$ cat config.mk
export PLATFORM = ihp-sg13g2
export DESIGN_NAME = bootstrap_loader
export DESIGN_NICKNAME = d
export VERILOG_FILES = /design/src/rtl/bootstrap_loader.sv
export SDC_FILE = /design/constraint.sdc
export NUM_CORES = 1
export LEC_CHECK = 0
export BUFFER_PORTS_ARGS = -buffer_cell sg13g2_buf_2
export CAP_MARGIN = 25
export CORE_MARGIN = 20
export CORE_UTILIZATION = 51
export DETAILED_ROUTE_END_ITERATION = 10
export GPL_TIMING_DRIVEN = 1
export PLACE_DENSITY = 0.76
export SLEW_MARGIN = 20
export SYNTH_ARGS = -nofsm -noshare
export SYNTH_HDL_FRONTEND = slang
export SYNTH_SLANG_ARGS = --single-unit
export TNS_END_PERCENT = 10
$ cat constraint.sdc
create_clock -name CLK -period 2.05 [get_ports CLK]
set_input_delay 0.205 -clock CLK [delete_from_list [all_inputs] [get_ports CLK]]
set_output_delay 0.205 -clock CLK [all_outputs]
set_load 0.02 [all_outputs]
$ cat src/rtl/bootstrap_loader.sv
// Copies a byte stream into microcode SRAM one write cycle per byte, then
// releases N_BOOTED so the SRAM contents can drive the control logic.
module bootstrap_loader #(
  parameter int LENGTH        = 64,
  parameter int STROBE_CYCLES = 1
) (
  input  logic        CLK,
  input  logic        N_RST,
  input  logic        IN_VALID,
  input  logic [7:0]  IN_DATA,
  output logic        IN_READY,
  output logic [11:0] BOOTSTRAP_ADDR,
  output logic [7:0]  BOOTSTRAP_DATA,
  output logic        BOOTSTRAP_N_WE,
  output logic        N_BOOTED
);

  typedef enum logic [2:0] {
    S_LOAD   = 3'd0,
    S_SETUP  = 3'd1,
    S_STROBE = 3'd2,
    S_HOLD   = 3'd3,
    S_DONE   = 3'd4
  } state_t;

  // Last byte is found by compare so LENGTH=4096 never wraps the address.
  localparam logic [11:0] LAST_ADDR   = 12'(LENGTH - 1);
  localparam logic [3:0]  STROBE_INIT = 4'(STROBE_CYCLES - 1);

  state_t      r_state;
  state_t      w_state_nxt;
  logic [3:0]  r_cnt;
  logic [11:0] r_addr;
  logic [7:0]  r_data;
  logic        r_n_we;
  logic        r_n_booted;
  logic        w_accept;
  logic        w_last;
  logic        w_n_we_nxt;
  logic        w_n_booted_nxt;

  assign IN_READY       = (r_state == S_LOAD) & N_RST;
  assign w_accept       = IN_READY & IN_VALID;
  assign w_last         = (r_addr == LAST_ADDR);
  assign BOOTSTRAP_ADDR = r_addr;
  assign BOOTSTRAP_DATA = r_data;
  assign BOOTSTRAP_N_WE = r_n_we;
  assign N_BOOTED       = r_n_booted;

  always_ff @(posedge CLK or negedge N_RST) begin
    if (!N_RST) begin
      r_state <= S_LOAD;
    end else begin
      r_state <= w_state_nxt;
    end
  end

  always_comb begin
    w_state_nxt = r_state;
    case (r_state)
      S_LOAD: begin
        if (w_accept) w_state_nxt = S_SETUP;
        else          w_state_nxt = S_LOAD;
      end
      S_SETUP:  w_state_nxt = S_STROBE;
      S_STROBE: begin
        if (r_cnt == 4'd0) w_state_nxt = S_HOLD;
        else               w_state_nxt = S_STROBE;
      end
      S_HOLD: begin
        if (w_last) w_state_nxt = S_DONE;
        else        w_state_nxt = S_LOAD;
      end
      S_DONE:  w_state_nxt = S_DONE;
      default: w_state_nxt = S_LOAD;
    endcase
  end

  // Strobe and boot flags are decoded from the next state and then registered.
  always_comb begin
    w_n_we_nxt     = 1'b1;
    w_n_booted_nxt = 1'b1;
    case (w_state_nxt)
      S_STROBE: begin
        w_n_we_nxt     = 1'b0;
        w_n_booted_nxt = 1'b1;
      end
      S_DONE: begin
        w_n_we_nxt     = 1'b1;
        w_n_booted_nxt = 1'b0;
      end
      default: begin
        w_n_we_nxt     = 1'b1;
        w_n_booted_nxt = 1'b1;
      end
    endcase
  end

  always_ff @(posedge CLK or negedge N_RST) begin
    if (!N_RST) begin
      r_cnt      <= 4'd0;
      r_addr     <= 12'd0;
      r_data     <= 8'd0;
      r_n_we     <= 1'b1;
      r_n_booted <= 1'b1;
    end else begin
      if (r_state == S_SETUP) begin
        r_cnt <= STROBE_INIT;
      end else if ((r_state == S_STROBE) && (r_cnt != 4'd0)) begin
        r_cnt <= r_cnt - 4'd1;
      end else begin
        r_cnt <= 4'd0;
      end
      if (w_accept) begin
        r_data <= IN_DATA;
      end
      // Address only advances on HOLD exit, so it is stable through the strobe.
      if ((r_state == S_HOLD) && !w_last) begin
        r_addr <= r_addr + 12'd1;
      end
      r_n_we     <= w_n_we_nxt;
      r_n_booted <= w_n_booted_nxt;
    end
  end

endmodule

* Word level (Yosys, flattened, before mapping)
Index checks and enable logic that the tools add are counted.
** Storage, ports and cells
- Output and inout bits :: 23
- Bits in registers :: 29
** Operators by class
- Add/subtract/negate cells :: 2
- Muxes and demuxes :: 8
- Equal/unequal tests :: 7
- Bitwise gates (word level) :: 2
- Reductions and logical operators :: 6
** Operators by type and width (number)
- 3-bit case mux with 5 select lines :: 1
- 12-bit by 1-bit adder with 12-bit output (second input constant) :: 1
- 12-bit by 6-bit equality test with 1-bit output (second input constant) :: 1
- 3-bit by 2-bit equality test with 1-bit output (second input constant) :: 3
- 4-bit 2-to-1 mux :: 2
- 3-bit equality test (second input constant) :: 2
- 4-bit logical NOT :: 1
- 1-bit 2-to-1 mux :: 4
- 4-bit nonzero test :: 1
- 4-bit by 1-bit subtractor with 4-bit output (second input constant) :: 1
- 3-bit by 1-bit equality test with 1-bit output (second input constant) :: 1
- 3-bit logical NOT :: 1
- 3-bit 2-to-1 mux :: 1
- 1-bit AND :: 2
- 1-bit logical AND :: 2
- 1-bit logical NOT :: 1

* Depth between registers and ports, before layout
Gate-level depths: netlist (run 1).
- Word-level depth :: 7
- Depth in mapped cells :: 5
- Gate-level depth less buffers :: 4

* Worst setup path before layout (run 1)
No wires, ideal clock.
- Path kind :: register to register
- From :: register r_state[2]
- To :: register r_data[0], in the netlist BOOTSTRAP_DATA[0]
- Arrival time :: 0.949 ns
- Path buffers :: 1
- Required time :: 1.931 ns
- Stages on the path, launching flop included :: 5
- Setup slack :: 0.982 ns
- Period minus slack after synthesis :: 1.068 ns
- Cell sequence :: dfrbpq_1 -> nor4_1 -> nand2_1 -> buf_4 -> mux2_1
** Between the ends
- Longest elaborated chain between the ends :: 3
** Ends and longest elaborated chain
- from (decl) :: line 30 : state_t r_state;
- from (signal assigned) :: line 54 : r_state <= w_state_nxt;
- 3-bit logical NOT :: line 42 : assign IN_READY = (r_state == S_LOAD) & N_RST;
- 1-bit AND :: line 42
- via IN_READY :: line 11 : output logic IN_READY,
- 1-bit AND :: line 43 : assign w_accept = IN_READY & IN_VALID;
- to (signal assigned) :: line 103 : r_data <= 8'd0;
- to (signal assigned) :: line 115 : r_data <= IN_DATA;
- to (decl) :: line 34 : logic [7:0] r_data;
The timed path passes the listed nets, and every way through them passes these cells.
A chain may end at the register's enable or synchronous reset.

* Worst setup path in the final report (run 1)
- From :: register r_state[0]
- To :: register r_addr[6], in the netlist BOOTSTRAP_ADDR[6]
** Between the ends
- Longest elaborated chain between the ends :: 2
** Ends and longest elaborated chain
- 3-bit by 2-bit equality test with 1-bit output :: line 118 : if ((r_state == S_HOLD) && !w_last) begin
- 1-bit logical AND :: line 118
- to (signal assigned) :: line 119 : r_addr <= r_addr + 12'd1;
- to (decl) :: line 33 : logic [11:0] r_addr;
Every way passes these cells.

==> flow_metrics.py, run 1 <==
metrics = {
    "global_route": {
        "grt_pass1_vias": 958,
        "grt-ovfl-total": 0,
        "antenna_found_initial": 0,
        "gr-usage-all-layers_pct": 5.326,
        "grt_max_degree": 9,
        "grt_pass1_wl_um": 6127,
    },
    "logic_synthesis": {
        "synth.distinct_cells": 23,
        "synth_seq_cells": 29,
        "synth_nets": 119,
        "syn_area_um2": 2246,
        "synth_area_leaders": "dfrbpq_1, mux2_1, xnor2_1",
        "synth_area_leader_cell": "dfrbpq_1",
        "yosysSeqAreaShare_pct": 63.25,
        "avgSynthCellArea_um2": 20.80,
        "yosys.area.top_type_share_pct": 63.25,
        "ys_warn_count": 1,
        "syn_inst": 108,
    },
    "floorplanning": {
        "start_util_pct": 56.48,
        "fp.dieW_um": 106.4,
        "rows": 16,
        "taps": 0,
        "io-pin-count": 34,
        "core_area_um2": 3977,
        "dieHeight_um": 106.4,
        "dieArea_um2": 11310,
    },
    "detailed_routing": {
        "metal3_length_um": 1594,
        "top_layer_used": "Metal4",
        "wl_metal4_um": 28,
        "drt_iter0_drc": 38,
        "drt-total-wl_um": 3910,
        "viasPerCell": 5.712,
        "drt-pass1-iter-count": 4,
        "wl_metal2_um": 2286,
        "vias": 891,
        "drc": 0,
        "ant_nets": 0,
        "detail_route.wl_per_cell_um": 25.06,
    },
    "cts": {
        "clock_sinks": 29,
        "postCtsHoldBufs": 0,
        "htreeDepth": 3,
        "clock_latency_ns": 0.22,
        "cts-resized-gates": 0,
        "cts_buffers": 9,
        "clk_pin_slew_ns": 0.05,
        "cts_tree": "done",
        "ctsRootBufferMaster": "buf_2",
        "cts_setup_buffers": 0,
        "clockBufferDepth": 2,
    },
    "worst_setup_path": {
        "r2r_end": "BOOTSTRAP_ADDR[6]",
        "ff2ff_setup_slack_ns": 0.88,
        "start_kind": "register",
        "crit_chain": "nand3b_1 -> nor3_2 -> nor2b_2 -> xor2_1",
        "critPathMaxStageDelay_ns": 0.31,
        "r2r-start": "r_state[0]",
        "r2r_cells": 4,
        "crit_path_top_delay_cell": "nand3b_1",
        "cp.arrival_ns": 1.27,
        "crit_path_end_kind": "register",
        "critPathMaxFanout": 8,
        "critPathBufInv": 0,
        "crit_required_ns": 2.15,
        "crit_type": "register to register",
        "critPathTopFamily": "simple AND/OR/NAND/NOR gates",
    },
    "sta": {
        "max_freq_mhz": 853.9,
        "holdWs_ns": 0.1683,
        "rsz0062_at_grt": "false",
        "hold_viol_final": 0,
        "final_critical_path_setup_slack_ns": 0.8789,
        "setup_viol": 0,
        "worstMarginPinSlew_ns": 0.3255,
        "final_max_slew_viol_count": 0,
        "fanout_violations": 0,
        "period_minus_slack_ns": 1.171,
        "slew_headroom_pct": 87.02,
        "period_share_pct": 57.13,
        "fin_tns_setup_ns": 0,
        "finClkSkew_ns": 0.006234,
    },
    "worst_hold_path": {
        "hp-class": "primary input to register",
        "min_from": "IN_VALID",
        "worstHoldEndpoint": "r_state[0]",
        "hold-path-cell-count": 3,
    },
    "pwr": {
        "power.internal_uw": 1238,
        "p_comb_share_pct": 23.5,
        "switchingPower_uw": 400.3,
        "leakagePower_uw": 0.09731,
        "seq_power_share_pct": 63.5,
        "irDropWorstVdd_mv": 4.428,
        "p_total_uw": 1638,
        "clkPwrFrac_pct": 13.0,
        "power_density_nw_per_um2": 616.4,
        "swShare_pct": 24.43,
    },
    "placement": {
        "io_buffers": 33,
        "hpwl_um": 3142,
        "gp_congestion": 0.4933,
        "placed_cell_area_um2": 2560,
        "post-place-ws_ns": 0.8978,
    },
    "cells_and_area": {
        "drive_gt1_share_pct": 29.49,
        "final_cell_area_um2": 2658,
        "area_growth_pct": 18.34,
        "diodes": 0,
        "fill_cells": 189,
        "nNetsFinal": 166,
    },
    "outcome": {
        "status": "finished, final reports clean",
    },
    "job": {
        "cap_violations": 0,
    },
}
==> area by class of cell <==
| cell class | instances | area [um^2] | share of cell area, % |
|---|---|---|---|
| Multi-Input combinational cell | 68 | 754.8 | 28.40 |
| Clock inverter | 3 | 16.33 | 0.6143 |
| Timing Repair Buffer | 38 | 335.7 | 12.63 |
| Clock buffer | 9 | 81.65 | 3.072 |
| Sequential cell | 29 | 1421 | 53.45 |
| Inverter | 9 | 48.99 | 1.843 |
==> worst min-delay path, stage by stage <==
cell	delay, ns
buf_2	0.06
nand2_1	0.04
o21ai_1	0.05
==> sequential cells by signal (all words and copies together) (netlist names) <==
name / cells
BOOTSTRAP_ADDR: 12
r_state: 3
BOOTSTRAP_N_WE: 1
N_BOOTED: 1
r_cnt: 4
BOOTSTRAP_DATA: 8
==> cell usage in the layout (no fill, tap or decap), drive strengths merged <==
cell / Yosys / routed
or4: 2 / 2
buf: 2 / 47
nor2b: 1 / 1
nand4: 2 / 2
or2: 1 / 1
nand2: 6 / 6
xnor2: 6 / 6
nand3b: 1 / 1
dfrbpq: 29 / 29
nand3: 3 / 3
nor3: 6 / 6
o21ai: 3 / 3
nor4: 3 / 3
xor2: 3 / 3
mux2: 8 / 8
a21oi: 8 / 8
inv: 9 / 12
nor2: 11 / 11
nand2b: 4 / 4
==> synth_stat cells <==
cell type / number
or4_2: 1
nand3_1: 3
xor2_1: 3
or4_1: 1
nor2b_2: 1
nand3b_1: 1
o21ai_1: 3
nor3_2: 1
dfrbpq_1: 29
xnor2_1: 6
nand2_1: 6
a21oi_1: 8
or2_1: 1
nor2_1: 11
mux2_1: 8
buf_4: 1
inv_1: 9
nor4_1: 2
nand2b_1: 4
nand4_1: 2
nor4_2: 1
nor3_1: 5
buf_1: 1
==> worst max-delay path by stage <==
stage	from	to	slack, ns	depth (start not counted)
global route	r_state[1]	BOOTSTRAP_ADDR[5]	0.75	4
finish	r_state[0]	BOOTSTRAP_ADDR[6]	0.88	4
CTS	r_state[2]	BOOTSTRAP_ADDR[6]	0.88	4
detailed placement	r_state[1]	BOOTSTRAP_ADDR[6]	0.90	4
global placement	N_RST	BOOTSTRAP_DATA[6]	0.96	6
floorplan	r_state[2]	BOOTSTRAP_DATA[0]	0.98	4
==> per-layer routing <==
| layer | track usage [%] | vias up |
|---|---|---|
| Metal4 | 0 | 0 |
| Metal5 | 0 | - |
| Metal2 | 14.59 | 406 |
| Metal1 | - | 481 |
| Metal3 | 7.637 | 4 |
==> power groups by stage <==
stage / sequential (uW) / clock, uW / combinational, uW
floorplan: 1110 / 0 / 168
global placement: 1040 / 0 / 386
detailed placement: 1050 / 0 / 392
CTS: 1040 / 221 / 396
global route: 1050 / 250 / 423
finish: 1040 / 213 / 385
==> kinds of logic (layout without fill, tap and decap cells) <==
logic type / count (synthesis) / in the layout / synth area share, %
simple gates: 40 / 40 / 16.88
flops: 29 / 29 / 63.25
compound gates: 11 / 11 / 4.443
buf+inv: 11 / 59 / 3.150
xor+xnor: 9 / 9 / 5.816
mux: 8 / 8 / 6.462
==> metrics by stage <==
stage                     utilization [%]  instances
final                               66.83        156
after CTS                           66.83        156
after global routing                66.83        156
after floorplan                         -        108
after global placement              64.37        144
after detailed placement            64.37        144
Power figures use the tool's default switching activity.
==> run 2, diff against run 1 <==
CORE_UTILIZATION = 47   (was 51)
PLACE_DENSITY = 0.73   (was 0.76)
clock period = 1 ns   (was 2.05 ns; I/O delays follow)
==> run 2 against run 1 <==
Sequential cell count unchanged. Die area up 5.3%. First-iteration DRC count increased by 18%. Highest routed layer unchanged. Sequential share of layout area is 3.2 points lower. Non-clock buffer count is 17 higher. Register-to-register slack lost 0.88 ns. Routed wire length hardly changed. Clock-buffer cell count is the same. Combinational power up 140%. Via count up 6.4%.
==> flow_metrics.py, run 2 (synthesized netlist as in run 1, its figures left out) <==
metrics = {
    "cells_and_area": {
        "multi_input_area_um2": 783.8,
        "final_common_cell": "buf_2",
        "diodes": 0,
        "area_growth_pct": 26.33,
        "drive_gt1_share_pct": 33.53,
        "nNetsFinal": 183,
        "final_cell_area_um2": 2838,
        "fill_cells": 217,
        "final_cells": 173,
        "largest_register_ff_count": 12,
        "layout.cells.most_common_list": "buf_2, dfrbpq_1, buf_1, inv_1, nor2_1",
        "seq_area_um2": 1426,
    },
    "cts": {
        "clock_latency_ns": 0.23,
        "htreeDepth": 3,
        "clock_sinks": 29,
        "postCtsHoldBufs": 0,
        "clk_pin_slew_ns": 0.06,
        "cts_tree": "done",
        "cts_buffers": 9,
        "clockBufferDepth": 2,
        "ctsRootBufferMaster": "buf_2",
    },
    "floorplanning": {
        "start_util_pct": 50.93,
        "taps": 0,
        "core_area_um2": 4411,
        "dieArea_um2": 11910,
        "fp.dieW_um": 109.1,
        "dieHeight_um": 109.1,
        "rows": 17,
        "io-pin-count": 34,
    },
    "worst_setup_path": {
        "crit_path_end_kind": "register",
        "crit_chain": "nand3_1 -> buf_4 -> nor3_2 -> nor2b_2 -> xor2_1",
        "cp.arrival_ns": 1.10,
        "start_kind": "register",
        "r2r_cells": 5,
        "ff2ff_setup_slack_ns": 0.003,
        "crit_path_start": "BOOTSTRAP_ADDR[3]",
        "crit_path_top_delay_cell": "dfrbpq_1",
        "critPathMaxStageDelay_ns": 0.22,
        "r2r-start": "BOOTSTRAP_ADDR[3]",
        "r2r_end": "BOOTSTRAP_ADDR[6]",
        "crit_type": "register to register",
        "crit_required_ns": 1.10,
        "critPathMaxFanout": 4,
        "crit_end": "BOOTSTRAP_ADDR[6]",
    },
    "pwr": {
        "leakagePower_uw": 0.1153,
        "p_total_uw": 3467,
        "irDropWorstVdd_mv": 14.58,
        "power_density_nw_per_um2": 1222,
    },
    "global_route": {
        "grt_pass1_wl_um": 5954,
        "grt_max_degree": 9,
        "antenna_found_initial": 0,
        "grt-ovfl-total": 0,
        "gr-usage-all-layers_pct": 4.710,
        "grt_pass1_vias": 976,
    },
    "detailed_routing": {
        "drt_iter0_drc": 45,
        "wl_metal4_um": 47,
        "drc": 0,
        "metal3_length_um": 1959,
        "drt-pass1-iter-count": 4,
        "viasPerCell": 5.480,
        "detail_route.wl_per_cell_um": 22.61,
        "ant_nets": 0,
        "drt-total-wl_um": 3911,
        "wl_metal2_um": 1904,
        "vias": 948,
    },
    "sta": {
        "slew_headroom_pct": 91.44,
        "period_minus_slack_ns": 0.9974,
        "rsz0062_at_grt": "true",
        "max_freq_mhz": 1003,
        "setup_viol": 0,
        "worstMarginPinSlew_ns": 0.2145,
        "fanout_violations": 0,
        "finClkSkew_ns": 0.01243,
        "hold_viol_final": 0,
        "period_share_pct": 99.74,
        "holdWs_ns": 0.06958,
        "final_max_slew_viol_count": 0,
    },
    "placement": {
        "placed_cell_area_um2": 2665,
        "io_buffers": 33,
        "dp.cells": 156,
        "gp_congestion": 0.5536,
        "hpwl_um": 3024,
    },
    "worst_hold_path": {
        "hp-class": "primary input to register",
    },
    "job": {
        "cap_violations": 0,
    },
    "outcome": {
        "status": "finished, final reports clean",
    },
}
## run 2: area by class of cell
type                            instances  share of cell area [%]
Clock buffer                            9                   2.877
Clock inverter                          3                  0.5754
Inverter                                9                   1.726
Multi-Input combinational cell         68                   27.62
Sequential cell                        29                   50.26
Timing Repair Buffer                   55                   16.94
## run 2: layer usage
metal   vias up  part of all wire, %  track usage [%]
Metal3       10                   50            8.269
Metal1      513                    -                -
Metal4        0                  1.2                0
Metal2      425                   49            10.84
Metal5        -                    0                0
## run 2: metrics by stage
step / setup TNS, ns / setup WS [ns] / util, %
floorplan: -0.0008751 / -0.0008751 / -
CTS: 0 / 0.007410 / 63.06
global placement: 0 / 0.02009 / 60.43
global route: -0.2658 / -0.07014 / 64.34
finish: 0 / 0.002577 / 64.34
detailed placement: -0.02717 / -0.02446 / 60.43
## run 2: critical path, delay by kind of cell, from the launching register on
| kind | cells | cell delay [ns] |
|---|---|---|
| and+or+nand+nor | 3 | 0.43 |
| DFF | 1 | 0.22 |
| buffers and inverters | 1 | 0.11 |
| xor gates and xnor gates | 1 | 0.10 |
## run 2: power breakdown
| group | internal, uW | switching, uW | total (uW) |
|---|---|---|---|
| clock network | 185 | 256 | 441 |
| logic | 421 | 486 | 906 |
| registers | 2010 | 114 | 2120 |
## run 2: how the worst min path moves through the flow
stage | slack, ns | from | cells after the start | end
2_1_floorplan | 0.20 | N_RST | 0 | BOOTSTRAP_ADDR[0]
3_3_place_gp | 0.27 | r_cnt[3] | 2 | r_cnt[3]
3_5_place_dp | 0.28 | r_cnt[3] | 2 | r_cnt[3]
4_1_cts | 0.06 | IN_DATA[2] | 2 | BOOTSTRAP_DATA[2]
5_1_grt | 0.04 | IN_DATA[0] | 2 | BOOTSTRAP_DATA[0]
6_report | 0.07 | IN_DATA[2] | 2 | BOOTSTRAP_DATA[2]
## run 2: what timing repair did
action / CTS / global route
hold endpoints to repair: 0 / 0
pin swaps: 1 / 7
resized for setup: 1 / 5
setup buffers: 2 / 3
setup endpoints to repair: 6 / 12
==> run 3, diff against run 2 <==
--- a/constraint.sdc
+++ b/constraint.sdc
@@ -3,2 +3,2 @@
 set_output_delay 0.1 -clock CLK [all_outputs]
-set_load 0.02 [all_outputs]
+set_load 0.005 [all_outputs]
==> run 3 against run 2 <==
Clock power barely moved. Sequential cell count did not move. Setup slack improved by 0.018 ns. Sequential share of layout area rose by 0.78 points. Largest power group unchanged.
==> flow_metrics.py, run 3 (synthesized netlist as in run 1, its figures left out) <==
metrics = {
    "outcome": {
        "status": "finished, final reports clean",
    },
    "cells_and_area": {
        "area_growth_pct": 24.72,
        "final_cells": 169,
        "final_common_cell": "buf_2",
        "nNetsFinal": 179,
        "diodes": 0,
        "largest_register_ff_count": 12,
        "drive_gt1_share_pct": 33.14,
        "layout.cells.most_common_list": "buf_2, dfrbpq_1, buf_1, inv_1, nor2_1",
    },
    "floorplanning": {
        "start_util_pct": 50.93,
        "dieArea_um2": 11910,
        "io-pin-count": 34,
        "dieHeight_um": 109.1,
        "fp.dieW_um": 109.1,
        "rows": 17,
        "core_area_um2": 4411,
        "taps": 0,
    },
    "detailed_routing": {
        "drc": 0,
        "metal3_length_um": 1680,
        "wl_metal4_um": 4,
        "top_layer_used": "Metal4",
        "detail_route.wl_per_cell_um": 23.69,
        "drt-total-wl_um": 4003,
        "drt_iter0_drc": 22,
        "viasPerCell": 5.337,
        "ant_nets": 0,
        "vias": 902,
        "drt-pass1-iter-count": 6,
        "wl_metal2_um": 2319,
    },
    "placement": {
        "io_buffers": 33,
        "dp.cells": 150,
        "gp_congestion": 0.5424,
        "post-place-ws_ns": 0.008322,
        "hpwl_um": 3055,
    },
    "worst_setup_path": {
        "critPathMaxStageDelay_ns": 0.26,
        "cp.arrival_ns": 1.08,
        "r2r-start": "BOOTSTRAP_ADDR[5]",
        "crit_required_ns": 1.10,
        "critPathMaxFanout": 4,
        "crit_chain": "nand3_1 -> buf_1 -> or4_2 -> o21ai_1",
        "ff2ff_setup_slack_ns": 0.02,
        "r2r_end": "N_BOOTED",
        "crit_end": "N_BOOTED",
        "crit_type": "register to register",
        "crit_path_start": "BOOTSTRAP_ADDR[5]",
        "r2r_cells": 4,
        "crit_path_end_kind": "register",
        "crit_path_top_delay_cell": "or4_2",
        "start_kind": "register",
    },
    "sta": {
        "max_freq_mhz": 1021,
        "final_max_slew_viol_count": 0,
        "finClkSkew_ns": 0.007881,
        "slew_headroom_pct": 90.73,
        "worstMarginPinSlew_ns": 0.2325,
        "period_share_pct": 97.90,
        "setup_viol": 0,
        "rsz0062_at_grt": "true",
        "final_critical_path_setup_slack_ns": 0.02100,
        "hold_viol_final": 0,
        "period_minus_slack_ns": 0.9790,
        "fin_tns_setup_ns": 0,
        "fanout_violations": 0,
    },
    "global_route": {
        "grt-ovfl-total": 0,
        "grt_max_degree": 9,
        "grt_pass1_wl_um": 5990,
        "gr-usage-all-layers_pct": 4.795,
        "antenna_found_initial": 0,
        "grt_pass1_vias": 945,
    },
    "pwr": {
        "irDropWorstVdd_mv": 6.694,
        "power_density_nw_per_um2": 1174,
        "leakagePower_uw": 0.1145,
    },
    "cts": {
        "postCtsHoldBufs": 0,
        "cts_tree": "done",
        "ctsRootBufferMaster": "buf_2",
        "clock_sinks": 29,
        "cts_buffers": 9,
        "htreeDepth": 3,
        "clockBufferDepth": 2,
        "clock_latency_ns": 0.23,
        "clk_pin_slew_ns": 0.05,
    },
    "job": {
        "cap_violations": 0,
    },
    "worst_hold_path": {
        "hp-class": "primary input to register",
    },
}
## run 3: changes by cell type in the layout (fill, tap and decap cells not counted)
cell,delta
buf_1,-1
nor4_2,-1
dfrbpq_2,+2
buf_2,-4
nor4_1,+1
buf_4,+1
dfrbpq_1,-2
## run 3: report_power, final
group / switching (uW) / internal, uW / total [uW]
combinational: 314 / 400 / 715
clock: 258 / 184 / 442
sequential: 122 / 2010 / 2130
## run 3: worst min-delay path by stage
| stage | startpoint | endpoint | slack (ns) | cells after the start |
|---|---|---|---|---|
| finish | IN_VALID | r_state[0] | 0.05 | 3 |
| floorplan | N_RST | BOOTSTRAP_ADDR[0] | 0.20 | 0 |
| global route | IN_DATA[2] | BOOTSTRAP_DATA[2] | 0.04 | 2 |
| detailed placement | r_cnt[3] | r_cnt[3] | 0.28 | 2 |
| global placement | r_cnt[3] | r_cnt[3] | 0.27 | 2 |
| CTS | IN_VALID | r_state[0] | 0.05 | 3 |
## run 3: routing by layer
metal   track usage, %  vias to the layer above
Metal2           12.52                      396
Metal1               -                      504
Metal4               0                        0
Metal3           7.317                        2
Metal5               0                        -
## run 3: area by class of cell
| class | count | area (um^2) |
|---|---|---|
| flip-flops and latches | 29 | 1430 |
| fillers | 227 | 1609 |
| inverters | 9 | 48.99 |
| multi-input cells | 68 | 772.9 |
| clock buffers | 9 | 81.65 |
| clock inverters | 3 | 16.33 |
| repair buffers | 51 | 451.8 |
## run 3: what timing repair did
action / 4_1_cts / 5_1_grt
pin swaps: 1 / 4
setup buffers: 0 / 7
endpoints found under the setup margin: 2 / 21
resized for setup: 1 / 8
## run 3: per-stage QoR
stage | hold WS [ns] | total power (uW) | utilization (%) | area (um^2)
CTS | 0.05253 | 3269 | 61.83 | 2727
floorplan | 0.1970 | 2466 | - | 2246
global route | 0.03527 | 3432 | 63.51 | 2801
global placement | 0.2680 | 2800 | 59.36 | 2618
finish | 0.05441 | 3289 | 63.51 | 2801
detailed placement | 0.2826 | 2830 | 59.36 | 2618
## run 3: worst max-delay path, delay by kind of cell (launching register included)
kind | cells | cell delay [ns]
flops | 1 | 0.21
simple gates | 2 | 0.40
compound gates | 1 | 0.11
buf+inv | 1 | 0.12
